## config.mk

```make
export PLATFORM = ihp-sg13g2
export DESIGN_NAME = id_ex_stage
export DESIGN_NICKNAME = d
export VERILOG_FILES = /design/src/rtl/id_ex_stage.sv
export SDC_FILE = /design/constraint.sdc
export NUM_CORES = 1
export LEC_CHECK = 0
export BUFFER_PORTS_ARGS = -buffer_cell sg13g2_buf_2
export CAP_MARGIN = 20
export CORE_MARGIN = 30
export CORE_UTILIZATION = 50
export CTS_BUF_LIST = sg13g2_buf_8
export DETAILED_ROUTE_END_ITERATION = 10
export GPL_TIMING_DRIVEN = 0
export PLACE_DENSITY_LB_ADDON = 0.08
export SETUP_SLACK_MARGIN = 0.05
export SYNTH_ARGS = -nofsm -noshare
export SYNTH_HDL_FRONTEND = slang
export SYNTH_SLANG_ARGS = --single-unit
```

## constraint.sdc

```tcl
create_clock -name clk -period 5.6 [get_ports clk]
set_input_delay 1.12 -clock clk [delete_from_list [all_inputs] [get_ports clk]]
set_output_delay 1.12 -clock clk [all_outputs]
set_load 0.05 [all_outputs]
```

## src/rtl/id_ex_stage.sv

```systemverilog
// ID/EX pipeline stage: decodes the ALU operation, selects operands and buffers
// one instruction plus one skid entry so in_ready is registered.
module id_ex_stage (
  input  logic        clk,
  input  logic        rst,
  input  logic        in_valid,
  output logic        in_ready,
  input  logic [63:0] rs1_data,
  input  logic [63:0] rs2_data,
  input  logic [63:0] imm,
  input  logic        alu_src,
  input  logic [1:0]  op_cls,
  input  logic [2:0]  funct3,
  input  logic        funct7_5,
  input  logic [4:0]  rd,
  input  logic        reg_write,
  input  logic        flush,
  output logic        out_valid,
  input  logic        out_ready,
  output logic [63:0] in1,
  output logic [63:0] in2,
  output logic [3:0]  ALUop,
  output logic [4:0]  rd_out,
  output logic        reg_write_out,
  output logic        illegal
);

  localparam int unsigned XLEN   = 64;
  localparam int unsigned OP_W   = 4;
  localparam int unsigned REG_W  = 5;

  localparam logic [OP_W-1:0] OP_AND = 4'b0000;
  localparam logic [OP_W-1:0] OP_OR  = 4'b0001;
  localparam logic [OP_W-1:0] OP_ADD = 4'b0010;
  localparam logic [OP_W-1:0] OP_SUB = 4'b0110;
  localparam logic [OP_W-1:0] OP_ILL = 4'b1111;

  typedef struct packed {
    logic [XLEN-1:0]  in1;
    logic [XLEN-1:0]  in2;
    logic [OP_W-1:0]  aluop;
    logic [REG_W-1:0] rd;
    logic             reg_write;
    logic             illegal;
  } entry_t;

  entry_t main_q, main_d;
  entry_t skid_q, skid_d;
  entry_t in_entry_c;
  logic   main_valid_q, main_valid_d;
  logic   skid_valid_q, skid_valid_d;
  logic   in_ready_q, in_ready_d;
  logic [OP_W-1:0] dec_aluop_c;
  logic   accept_c;
  logic   main_free_c;

  // ALU operation decode from instruction class and function bits
  always_comb begin
    dec_aluop_c = OP_ILL;
    case (op_cls)
      2'b00: dec_aluop_c = OP_ADD;
      2'b01: dec_aluop_c = OP_SUB;
      2'b10: begin
        case (funct3)
          3'b000:  dec_aluop_c = funct7_5 ? OP_SUB : OP_ADD;
          3'b111:  dec_aluop_c = OP_AND;
          3'b110:  dec_aluop_c = OP_OR;
          default: dec_aluop_c = OP_ILL;
        endcase
      end
      default: begin
        case (funct3)
          3'b000:  dec_aluop_c = OP_ADD;
          3'b111:  dec_aluop_c = OP_AND;
          3'b110:  dec_aluop_c = OP_OR;
          default: dec_aluop_c = OP_ILL;
        endcase
      end
    endcase
  end

  // Incoming entry with operand select and illegal write suppression
  always_comb begin
    in_entry_c.in1       = rs1_data;
    in_entry_c.in2       = alu_src ? imm : rs2_data;
    in_entry_c.aluop     = dec_aluop_c;
    in_entry_c.rd        = rd;
    in_entry_c.illegal   = (dec_aluop_c == OP_ILL);
    in_entry_c.reg_write = reg_write & (dec_aluop_c != OP_ILL);
  end

  assign accept_c    = in_valid & in_ready_q & ~flush;
  assign main_free_c = ~main_valid_q | out_ready;

  // Main/skid next state; the skid only fills while main is held
  always_comb begin
    main_d       = main_q;
    skid_d       = skid_q;
    main_valid_d = main_valid_q;
    skid_valid_d = skid_valid_q;
    if (flush) begin
      main_valid_d = 1'b0;
      skid_valid_d = 1'b0;
    end else if (main_free_c) begin
      skid_valid_d = 1'b0;
      if (skid_valid_q) begin
        main_d       = skid_q;
        main_valid_d = 1'b1;
      end else if (accept_c) begin
        main_d       = in_entry_c;
        main_valid_d = 1'b1;
      end else begin
        main_valid_d = 1'b0;
      end
    end else if (accept_c) begin
      skid_d       = in_entry_c;
      skid_valid_d = 1'b1;
    end
    in_ready_d = ~skid_valid_d;
  end

  always_ff @(posedge clk or posedge rst) begin
    if (rst) begin
      main_q       <= '0;
      skid_q       <= '0;
      main_valid_q <= 1'b0;
      skid_valid_q <= 1'b0;
      in_ready_q   <= 1'b1;
    end else begin
      main_q       <= main_d;
      skid_q       <= skid_d;
      main_valid_q <= main_valid_d;
      skid_valid_q <= skid_valid_d;
      in_ready_q   <= in_ready_d;
    end
  end

  assign in_ready      = in_ready_q;
  assign out_valid     = main_valid_q;
  assign in1           = main_q.in1;
  assign in2           = main_q.in2;
  assign ALUop         = main_q.aluop;
  assign rd_out        = main_q.rd;
  assign reg_write_out = main_q.reg_write;
  assign illegal       = main_q.illegal;

endmodule

```

==> results by group, run 1 <==
Run status
  – Result of the run: finished clean

Global route
  – Metal4 global-route usage: 0
  – Via count of the first global-routing pass: 10,500
  – First-pass GRT wire length: 82,200 um
  – Total routing usage reported by global routing: 0.0947
  – Total global routing overflow: 0
  – Grt Metal2 use: 0.219
  – Metal3 GRT Util: 0.164
  – Antenna violations before repair: 0
  – Pin count of the biggest net entering global routing: 9
  – Busiest grt layer: Metal2

Route
  – DRC viols: 0
  – Antenna-violating nets left: 0
  – Iteration-0 DRC Markers: 338
  – Routed length per placed instance: around 37 um
  – First-pass iteration count of the detailed router: 4
  – Post-detailed-routing wire length: between 50,000 and 60,000 um
  – Count of vias placed by the detailed router: roughly 9,600
  – Average vias per placed instance: around 6

Critical path
  – Crit path largest cell delay: approximately 0.54 ns
  – Number of cells on the worst reg-to-reg path: 8
  – Master of the slowest instance on the critical path: sg13g2_buf_1
  – Ordered cell list for the critical path: buf_2 > nand2b_2 > a221oi_1 > buf_8 > buf_16 > buf_1 > buf_16 > buf_1 > mux2_1
  – CP Buf/Inv Count: 6
  – Critical path class: in -> reg
  – Reg2Reg Setup Slack: 3.47 ns
  – Endpoint kind of the worst setup timing path: flop
  – CP max FO: 8
  – Startpoint class of the critical path: primary input
  – Kind of cell with the highest combined delay on the critical path: buffers and inverters
  – Arrival time reported for the critical path endpoint: 2.95 ns
  – Required arrival time at the worst endpoint: 5.75 ns
  – Reg2Reg Capture Point: in1[4]
  – Reg2reg start: in_ready

Logic synthesis
  – Instance count of the mapped netlist: 1,065
  – Fraction of the yosys area taken by sequential cells: 0.572
  – Cell type with the highest aggregate area in the netlist: sg13g2_dfrbpq_1
  – Biggest area contributors in the synthesized netlist: sg13g2_dfrbpq_1 57%, sg13g2_mux2_1 19%, sg13g2_o21ai_1 5.2%
  – Yosys Warn Count: 1
  – Synthesized flop and latch total: 279
  – Library cells used by synthesis: 25
  – Most used flip-flop cell after synthesis: sg13g2_dfrbpq_1
  – Summed instance area of the synthesized netlist: roughly 24,000 um^2
  – Post-Synthesis Mean Instance Area: 22.4 um^2
  – Area share of the largest cell type after synthesis: 0.572
  – Synthesized Nets: 1,275
  – Commonest cells post-synth: 279 x sg13g2_dfrbpq_1, 246 x sg13g2_mux2_1, 138 x sg13g2_o21ai_1
  – Cell with the most instances after synthesis: sg13g2_dfrbpq_1

Timing
  – Final Cycle Share: 0.499
  – Max-fanout violation count: 0
  – Transition at the pin with the smallest max-transition slack: about 0.72 ns
  – Max-slew violation total from the final report: 0
  – Achievable Freq: 358 MHz
  – Accumulated negative setup slack: 0 ns
  – Max-Slew Margin vs Limit: 0.713
  – Setup violation total in the final timing report: 0
  – Max Clock Skew: 0.0131 ns
  – RSZ-0062 raised after global routing: false
  – Tmin final: 2.79 ns
  – Count of final hold-check violations: 0

Final layout
  – Number of antenna diodes: 0
  – Storage cell area: roughly 14,000 um^2
  – Final standard cell utilization of the core: 0.620
  – Fillcell total: 2,314
  – Share of final-layout standard cells stronger than drive strength 1: 0.313
  – Net count of the finished layout: ~1,800
  – Area added between synthesis and finish: 21.8%
  – Multi-input combinational cell area: 8700 um^2

Power
  – Leak pwr: 1340 nW
  – Switching power of the nets: 1.27 mW
  – Sequential fraction of design power: 0.607
  – IR Drop Worst-Case VDD: 0.00317 V
  – Net Sw Frac: 0.227
  – Proportion of power drawn by combinational gates: 0.188
  – Clock share of power: 0.205
  – Internal power: ~4.3 mW
  – Power density cells: 192 nW/um^2

Placed design
  – Weighted congestion reported at the end of routability-driven placement: 0.582
  – Detailed placement HPWL: 47,000 um
  – Port Buffer Count: 349

Floorplanning
  – Tapcells inserted: 0
  – Area of the core region: 47,000 um^2
  – Number of placed I/O pins: 351
  – Number of rows created at floorplan: 57
  – Overall die area: about 78,000 um^2
  – Starting Density: 0.509
  – DIE HEIGHT: roughly 280 um
  – Die Wd: 279 um

Worst hold path
  – Type of the tightest min-delay check: reg -> reg
  – Hold path endpoint: skid_q[55]
  – Startpoint of the worst hold path: skid_q[55]
  – Count of cells along the worst hold path: 2

Clock network
  – Latest clock arrival within the worst-skew pair: 0.29 ns
  – Post-CTS Setup Inserts: 0
  – Number of hold buffers added after CTS: 0
  – Longest Clk Path Bufs: 3
  – Total clock sinks: 279
  – Clk slew on worst S/H paths: 0.03 ns
  – Root cell of the clock tree: sg13g2_buf_8
  – Clock buffers created by TritonCTS: between 40 and 50
  – TritonCTS clock tree: built
  – Level count of the clock H-tree: 3
  – Post-CTS Resized: 0

Run
  – Max capacitance violation total: 0
==> kinds of logic after synthesis <==
family | synth area share
flops | 0.572
buf+inv | 0.0634
compound gates | 0.0792
simple gates | 0.0748
mux | 0.210
==> state kept, by name, summed over array words and instances (netlist names) <==
register / cells
ALUop: 4
skid_q: 138
reg_write_out: 1
in2: 64
out_valid: 1
skid_valid_q: 1
rd_out: 5
in1: 64
in_ready: 1
==> worst reg2reg max path: cells and delay by family, from the launching register on <==
| kind | cells | stage delay [ns] |
|---|---|---|
| flip-flops | 1 | 0.17 |
| AND/OR/NAND/NOR | 1 | 0.14 |
| buffers and inverters | 5 | 1.25 |
| multiplexers | 1 | 0.24 |
| AO/OA/AOI/OAI | 1 | 0.20 |
==> power by group through the flow <==
stage	clock (mW)	sequential [mW]	combinational, mW
after floorplan	0	3.74	0.376
after global placement	0	3.44	1.03
after detailed placement	0	3.42	1.06
after CTS	1.16	3.40	1.06
after global routing	1.23	3.42	1.12
final	1.15	3.40	1.05
==> layer usage <==
layer / part of all wire / vias to the layer above / wire length, um
Metal1: - / 4988 / -
Metal2: 0.51 / 4469 / 29500
Metal3: 0.48 / 103 / 27900
Metal4: 0.0090 / 2 / 521
Metal5: 0.000035 / - / 2
==> layout make-up <==
type	instances	share of cell area
plain buffers	77	0.0505
clock buffers	49	0.0397
clock inverters	1	0.000187
inverters	6	0.00162
multi-input cells	703	0.299
flip-flops and latches	279	0.470
repair buffers	471	0.139
==> cell usage in the layout (no fill, tap or decap), types with 2 or more instances in the layout <==
| cell type | n |
|---|---|
| sg13g2_buf_2 | 363 |
| sg13g2_dfrbpq_1 | 279 |
| sg13g2_mux2_1 | 246 |
| sg13g2_o21ai_1 | 138 |
| sg13g2_nand2_1 | 137 |
| sg13g2_buf_1 | 135 |
| sg13g2_buf_8 | 69 |
| sg13g2_nor2b_1 | 67 |
| sg13g2_a21oi_1 | 66 |
| sg13g2_mux2_2 | 28 |
| sg13g2_buf_4 | 19 |
| sg13g2_buf_16 | 11 |
| sg13g2_inv_1 | 5 |
| sg13g2_nand3_1 | 4 |
| sg13g2_nor2_1 | 4 |
| sg13g2_nand2b_1 | 3 |
| sg13g2_nand2b_2 | 2 |
| sg13g2_a221oi_1 | 2 |
==> worst max-delay path by stage <==
| stage | from | end | slack [ns] | depth (start not counted) |
|---|---|---|---|---|
| 2_1_floorplan | rst | ALUop[0] | 1.89 | 1 |
| 3_3_place_gp | rst | in2[42] | 0.75 | 2 |
| 3_5_place_dp | in_valid | in1[4] | 2.50 | 9 |
| 4_1_cts | in_valid | in1[4] | 2.80 | 9 |
| 5_1_grt | in_valid | in1[4] | 2.73 | 9 |
| 6_report | in_valid | in1[4] | 2.81 | 9 |
==> stage by stage <==
step / setup slack, ns / hold WS (ns) / cell area (um^2) / power [mW] / instances
global placement: 0.749 / 0.270 / 27000 / 4.47 / 1414
detailed placement: 2.50 / 0.276 / 27900 / 4.48 / 1536
global route: 2.73 / 0.291 / 29100 / 5.77 / 1586
floorplan: 1.89 / 0.263 / 23900 / 4.12 / 1065
finish: 2.81 / 0.283 / 29100 / 5.60 / 1586
CTS: 2.80 / 0.285 / 29100 / 5.62 / 1586
Power figures use the tool's default switching activity.
==> run 2: changes to the inputs <==
--- a/config.mk
+++ b/config.mk
@@ -5,6 +5,7 @@
 export SDC_FILE = /design/constraint.sdc
 export NUM_CORES = 1
 export LEC_CHECK = 0
+export ABC_AREA = 1
 export BUFFER_PORTS_ARGS = -buffer_cell sg13g2_buf_2
 export CAP_MARGIN = 20
 export CORE_MARGIN = 30
==> constraint.sdc (replaced) <==
create_clock -name clk -period 2.6 [get_ports clk]
set_input_delay 0.52 -clock clk [delete_from_list [all_inputs] [get_ports clk]]
set_output_delay 0.52 -clock clk [all_outputs]
set_load 0.05 [all_outputs]
==> run 2 against run 1 <==
  * Cell count up 24%
  * Combinational power rose by 100%
  * Clock power up 120%
  * First-iteration DRC count increased by 52%
  * Clock skew down 0.0092 ns
  * Largest power group unchanged
==> results by group, run 2 <==
Run status
  – Result of the run: finished clean

Floorplanning
  – DIE HEIGHT: 280 um
  – Number of placed I/O pins: 351
  – Area of the core region: 48,200 um^2
  – Tapcells inserted: 0
  – Starting Density: 0.504
  – Overall die area: 78,600 um^2
  – Number of rows created at floorplan: between 50 and 60
  – Die Wd: 280 um

Power
  – Pwr Total: around 12 mW
  – Power density cells: around 400 nW/um^2
  – IR Drop Worst-Case VDD: 0.00486 V
  – Leak pwr: 1360 nW

Logic synthesis
  – Synthesized flop and latch total: 279
  – Synthesized Nets: 1,639
  – Post-synthesis mux area share: 0.0530
  – Fraction of the yosys area taken by sequential cells: 0.563
  – Xor/xnor cell area share of the yosys netlist: 0
  – Biggest area contributors in the synthesized netlist: sg13g2_dfrbpq_1 56%, sg13g2_o21ai_1 13%, sg13g2_nand2_1 8.3%
  – Instance count of the mapped netlist: 1,429
  – Basic-gate share of the synthesized area counting and, or, nand and nor cells: 0.137
  – Post-Synthesis Mean Instance Area: 17.0 um^2
  – Complex-gate fraction of the synthesized area: 0.150
  – Cell with the most instances after synthesis: sg13g2_o21ai_1
  – Yosys Warn Count: 1
  – Combinational family with the most area after synthesis: compound AO/OA/AOI/OAI gates
  – Most used flip-flop cell after synthesis: sg13g2_dfrbpq_1
  – Cell type with the highest aggregate area in the netlist: sg13g2_dfrbpq_1
  – Summed instance area of the synthesized netlist: 24,300 um^2
  – Area share of the largest cell type after synthesis: 0.563
  – Library cells used by synthesis: 22
  – Commonest cells post-synth: 335 x sg13g2_o21ai_1, 279 x sg13g2_dfrbpq_1, 279 x sg13g2_nand2_1

Final layout
  – Register name with the most flops: skid_q
  – Max reg flops: roughly 140
  – Share of final-layout standard cells stronger than drive strength 1: 0.241
  – Non-Filler Cell Area, Final: 29,700 um^2
  – Area added between synthesis and finish: 22.2%
  – Number of antenna diodes: 0
  – Net count of the finished layout: 2,179
  – Most frequent standard cell in the layout excluding fill and tap cells: sg13g2_buf_2
  – Leading cell types in the layout, fill and taps excluded: 366 x sg13g2_buf_2, 335 x sg13g2_o21ai_1, 279 x sg13g2_dfrbpq_1, 279 x sg13g2_nand2_1, 173 x sg13g2_buf_1

Clock network
  – Post-CTS Setup Inserts: 0
  – Number of hold buffers added after CTS: 0
  – Latest clock arrival within the worst-skew pair: about 0.28 ns
  – Root cell of the clock tree: sg13g2_buf_8
  – Post-CTS Resized: 0
  – Total clock sinks: between 200 and 300
  – Longest Clk Path Bufs: 3
  – Level count of the clock H-tree: 3
  – Clock buffers created by TritonCTS: 44
  – TritonCTS clock tree: built
  – Clk slew on worst S/H paths: 0.03 ns

Critical path
  – Number of cells on the worst reg-to-reg path: 12
  – Startpoint class of the critical path: flop
  – Endpoint kind of the worst setup timing path: flop
  – Critical path class: reg -> reg
  – CP max FO: 8
  – Arrival time reported for the critical path endpoint: 2.07 ns
  – Required arrival time at the worst endpoint: 2.75 ns

Timing
  – RSZ-0062 raised after global routing: false
  – Max-slew violation total from the final report: 0
  – Max Clock Skew: 0.00385 ns
  – Count of final hold-check violations: 0
  – Transition at the pin with the smallest max-transition slack: 0.512 ns
  – Worst-case hold slack: 0.284 ns
  – Tmin final: 1.91 ns
  – Achievable Freq: 522 MHz
  – Final Cycle Share: 0.737
  – Max-Slew Margin vs Limit: 0.796
  – Setup violation total in the final timing report: 0
  – Max-fanout violation count: 0

Placed design
  – Weighted congestion reported at the end of routability-driven placement: between 0.5 and 0.6
  – Port Buffer Count: 349
  – Area after DPL: 28,500 um^2
  – Detailed placement HPWL: around 52,000 um

Route
  – Iteration-0 DRC Markers: 515
  – DRC viols: 0
  – Post-detailed-routing wire length: between 60,000 and 70,000 um
  – Count of vias placed by the detailed router: 11,500
  – Routed length per placed instance: 32.3 um
  – Antenna-violating nets left: 0
  – First-pass iteration count of the detailed router: 4
  – Average vias per placed instance: a little under 6

Worst hold path
  – Count of cells along the worst hold path: 2
  – Type of the tightest min-delay check: reg -> reg

Global route
  – Pin count of the biggest net entering global routing: 9
  – Total global routing overflow: 0
  – First-pass GRT wire length: approximately 91,000 um
  – Total routing usage reported by global routing: 0.104
  – Via count of the first global-routing pass: 12,100
  – Antenna violations before repair: 0

Run
  – Max capacitance violation total: 0
==> run 2: cell types whose count changed after synthesis, sizes merged, moves of 2 or more <==
cell    change
a221oi      -2
buf        +22
inv       +134
mux2      -203
nand2     +143
nand2b     +64
nor2       +74
nor2b      -62
o21ai     +197
or3         -2
==> run 2: critical path, cell delays in order (launching register included) <==
cell	delay (ns)
sg13g2_dfrbpq_1	0.17
sg13g2_buf_4	0.07
sg13g2_buf_1	0.19
sg13g2_nor2_1	0.12
sg13g2_nor2_1	0.05
sg13g2_nand2_1	0.05
sg13g2_buf_8	0.11
sg13g2_buf_16	0.08
sg13g2_buf_1	0.38
sg13g2_buf_8	0.19
sg13g2_buf_1	0.21
sg13g2_nand2_1	0.10
sg13g2_o21ai_1	0.05
==> run 2: cell type report <==
type	instances	area, um^2
plain buffers	99	1580
clock buffers	49	1160
flip-flops and latches	279	13700
inverters	140	778
multi-input cells	911	8270
clock inverters	1	5.44
repair buffers	494	4220
fillers	2519	18500
==> run 2: through the flow <==
step	cells	util	setup TNS, ns	setup WS [ns]
after floorplan	1429	-	0	0.651
after global placement	1778	0.570	-3.55	-0.0687
after detailed placement	1923	0.592	0	0.410
after CTS	1973	0.616	0	0.664
after global routing	1973	0.616	0	0.484
final	1973	0.616	0	0.685
==> run 2: final timing paths <==
kind | slack (ns) | start | endpoint
worst min-delay path | 0.28 | in1[35] | in1[35]
max in group asynchronous | 1.10 | rst | skid_q[59]
worst min register to register | 0.28 | in1[35] | in1[35]
min in group asynchronous | 0.82 | rst | skid_q[24]
worst max register to register | 0.69 | skid_valid_q | in1[2]
worst max-delay path | 0.69 | skid_valid_q | in1[2]
==> run 2: cell families (layout without fill, tap and decap cells) <==
logic type	Yosys count	after routing
DFF	279	279
and+or+nand+nor	438	438
buffers and inverters	239	783
AOI/OAI and AO/OA	402	402
muxes	71	71
==> run 2: power by group <==
part	total (mW)	switching, mW	internal, mW
Sequential	7.22	0.260	6.96
Clock	2.49	1.10	1.39
Combinational	2.10	1.35	0.751
==> run 2: metal layers <==
layer / vias up / track usage / routed length [um]
Metal1: 5949 / - / -
Metal2: 5347 / 0.247 / 32900
Metal3: 192 / 0.174 / 29600
Metal4: 0 / 0.00111 / 1220
Metal5: - / 0 / 0
==> run 3: changes to the inputs <==
--- a/config.mk
+++ b/config.mk
@@ -5,7 +5,7 @@
 export SDC_FILE = /design/constraint.sdc
 export NUM_CORES = 1
 export LEC_CHECK = 0
-export ABC_AREA = 1
+export ABC_AREA = 0
 export BUFFER_PORTS_ARGS = -buffer_cell sg13g2_buf_2
 export CAP_MARGIN = 20
 export CORE_MARGIN = 30
==> constraint.sdc (replaced) <==
create_clock -name clk -period 1.8 [get_ports clk]
set_input_delay 0.36 -clock clk [delete_from_list [all_inputs] [get_ports clk]]
set_output_delay 0.36 -clock clk [all_outputs]
set_load 0.05 [all_outputs]
==> run 3 against run 2 <==
  * Clock skew grew 0.0059 ns
  * Combinational power grew 56%
  * Register-to-register slack lost 0.53 ns
  * Die area shrank 1.3%
  * Total power grew 48%
  * Via count shrank 16%
  * Critical endpoint is now in2[45]
  * Non-clock buffer count shrank 45
  * Highest routed layer unchanged
==> results by group, run 3 (synthesis gave the netlist of run 1 again) <==
Timing
  – Max-Slew Margin vs Limit: 0.844
  – Count of final hold-check violations: 0
  – Achievable Freq: 608 MHz
  – Max-fanout violation count: 0
  – Max-slew violation total from the final report: 0
  – RSZ-0062 raised after global routing: false
  – Tmin final: roughly 1.6 ns
  – Transition at the pin with the smallest max-transition slack: between 0.3 and 0.4 ns
  – Max Clock Skew: 0.00974 ns
  – Setup violation total in the final timing report: 0
  – Final Cycle Share: 0.914
  – Min setup slack post-route: roughly 0.16 ns

Critical path
  – Master of the slowest instance on the critical path: sg13g2_buf_1
  – Kind of cell with the highest combined delay on the critical path: buffers and inverters
  – Arrival time reported for the critical path endpoint: 1.81 ns
  – Critical path class: reg -> reg
  – Crit path largest cell delay: 0.23 ns
  – Ordered cell list for the critical path: buf_8 > inv_8 > a221oi_1 > buf_8 > buf_16 > buf_4 > buf_16 > buf_1 > mux2_1
  – Startpoint class of the critical path: flop
  – Required arrival time at the worst endpoint: approximately 2.0 ns
  – CP max FO: 8
  – Endpoint kind of the worst setup timing path: flop
  – CP Buf/Inv Count: 7

Final layout
  – Final standard cell utilization of the core: 0.620
  – Most frequent standard cell in the layout excluding fill and tap cells: sg13g2_buf_2
  – Fillcell total: 2,327
  – Leading cell types in the layout, fill and taps excluded: 365 x sg13g2_buf_2, 279 x sg13g2_dfrbpq_1, 246 x sg13g2_mux2_1
  – Area added between synthesis and finish: 21.9%
  – Share of final-layout standard cells stronger than drive strength 1: 0.315
  – Max reg flops: roughly 140
  – Net count of the finished layout: 1,792
  – Register name with the most flops: skid_q
  – Number of antenna diodes: 0

Power
  – Leak pwr: ~1300 nW
  – IR Drop Worst-Case VDD: 0.00623 V
  – Power density cells: about 600 nW/um^2

Global route
  – Via count of the first global-routing pass: 10,600
  – Total routing usage reported by global routing: 0.0952
  – Total global routing overflow: 0
  – Antenna violations before repair: 0
  – Pin count of the biggest net entering global routing: 9
  – First-pass GRT wire length: 83,000 um

Placed design
  – Port Buffer Count: 349
  – Weighted congestion reported at the end of routability-driven placement: 0.584
  – Detailed placement HPWL: between 40,000 and 50,000 um
  – Pre-CTS worst setup slack: -0.521 ns

Route
  – Average vias per placed instance: 6.09
  – Routed length per placed instance: 36.5 um
  – First-pass iteration count of the detailed router: 4
  – Count of vias placed by the detailed router: 9,664
  – Iteration-0 DRC Markers: 369
  – Post-detailed-routing wire length: 58,000 um
  – DRC viols: 0
  – Antenna-violating nets left: 0

Floorplanning
  – DIE HEIGHT: between 200 and 300 um
  – Starting Density: 0.509
  – Area of the core region: approximately 47,000 um^2
  – Tapcells inserted: 0
  – Number of placed I/O pins: 351
  – Number of rows created at floorplan: 57
  – Overall die area: ~78,000 um^2
  – Die Wd: 279 um

Run status
  – Result of the run: finished clean

Clock network
  – Longest Clk Path Bufs: 3
  – Clock buffers created by TritonCTS: 44
  – TritonCTS clock tree: built
  – Post-CTS Setup Inserts: 0
  – Latest clock arrival within the worst-skew pair: 0.29 ns
  – Clk slew on worst S/H paths: around 0.030 ns
  – Total clock sinks: 279
  – Level count of the clock H-tree: 3
  – Root cell of the clock tree: sg13g2_buf_8

Run
  – Max capacitance violation total: 0

Worst hold path
  – Type of the tightest min-delay check: in -> reg
[run 3: cell count changes in the layout (fill, tap and decap cells not counted), moves of 66 or more]
cell and delta:
sg13g2_inv_1 -131, sg13g2_mux2_1 +175, sg13g2_nand2_1 -142, sg13g2_nand2b_1 -66
sg13g2_nor2_1 -73, sg13g2_o21ai_1 -197
[run 3: final timing paths]
| check | startpoint | endpoint | slack (ns) | cells past startpoint |
|---|---|---|---|---|
| min | flush | out_valid | 0.23 | 2 |
| max | skid_valid_q | in2[45] | 0.16 | 9 |
| min in group asynchronous | rst | skid_q[20] | 0.66 | 4 |
| min reg2reg | skid_q[53] | skid_q[53] | 0.28 | 2 |
| max in group asynchronous | rst | in2[51] | 0.51 | 7 |
| max reg2reg | skid_valid_q | in2[45] | 0.16 | 9 |
[run 3: power breakdown]
group	switching (mW)	internal (mW)
registers	0.436	10.1
clock network	1.59	2.01
logic	1.96	1.31
total	3.99	13.4
[run 3: layout make-up]
type,instances,area [um^2],area share
Multi-Input combinational cell,703,8700,0.299
Clock buffer,49,1160,0.0397
Inverter,6,58.1,0.00199
Sequential cell,279,13700,0.469
Buffer,77,1470,0.0504
Timing Repair Buffer,471,4060,0.140
Clock inverter,1,5.44,0.000187
[run 3: worst reg2reg max path, delay by kind of cell (launching register included)]
family | cells | stage delay [ns]
flops | 1 | 0.19
mux | 1 | 0.22
buf+inv | 7 | 0.92
compound gates | 1 | 0.19
[run 3: metrics by stage]
step	hold WS, ns	cell area, um^2	cells	power (mW)	TNS (ns)
6_report	0.228	29100	1586	17.4	0
5_1_grt	0.191	29100	1586	17.9	0
4_1_cts	0.201	29100	1586	17.5	0
3_5_place_dp	0.276	27900	1536	13.9	-32.44
3_3_place_gp	0.271	27100	1414	13.8	0
2_1_floorplan	0.263	23900	1065	12.7	0
[run 3: layer usage]
metal,vias up,track usage,wire [um]
Metal1,4977,-,-
Metal2,4571,0.219,29000
Metal3,116,0.167,28200
Metal4,0,0,760
Metal5,-,0,0
[run 3: repair_timing]
action	CTS	global route
hold buffers	0	0
resized for setup	2	2
pin swaps	0	0
setup endpoints to repair	79	9
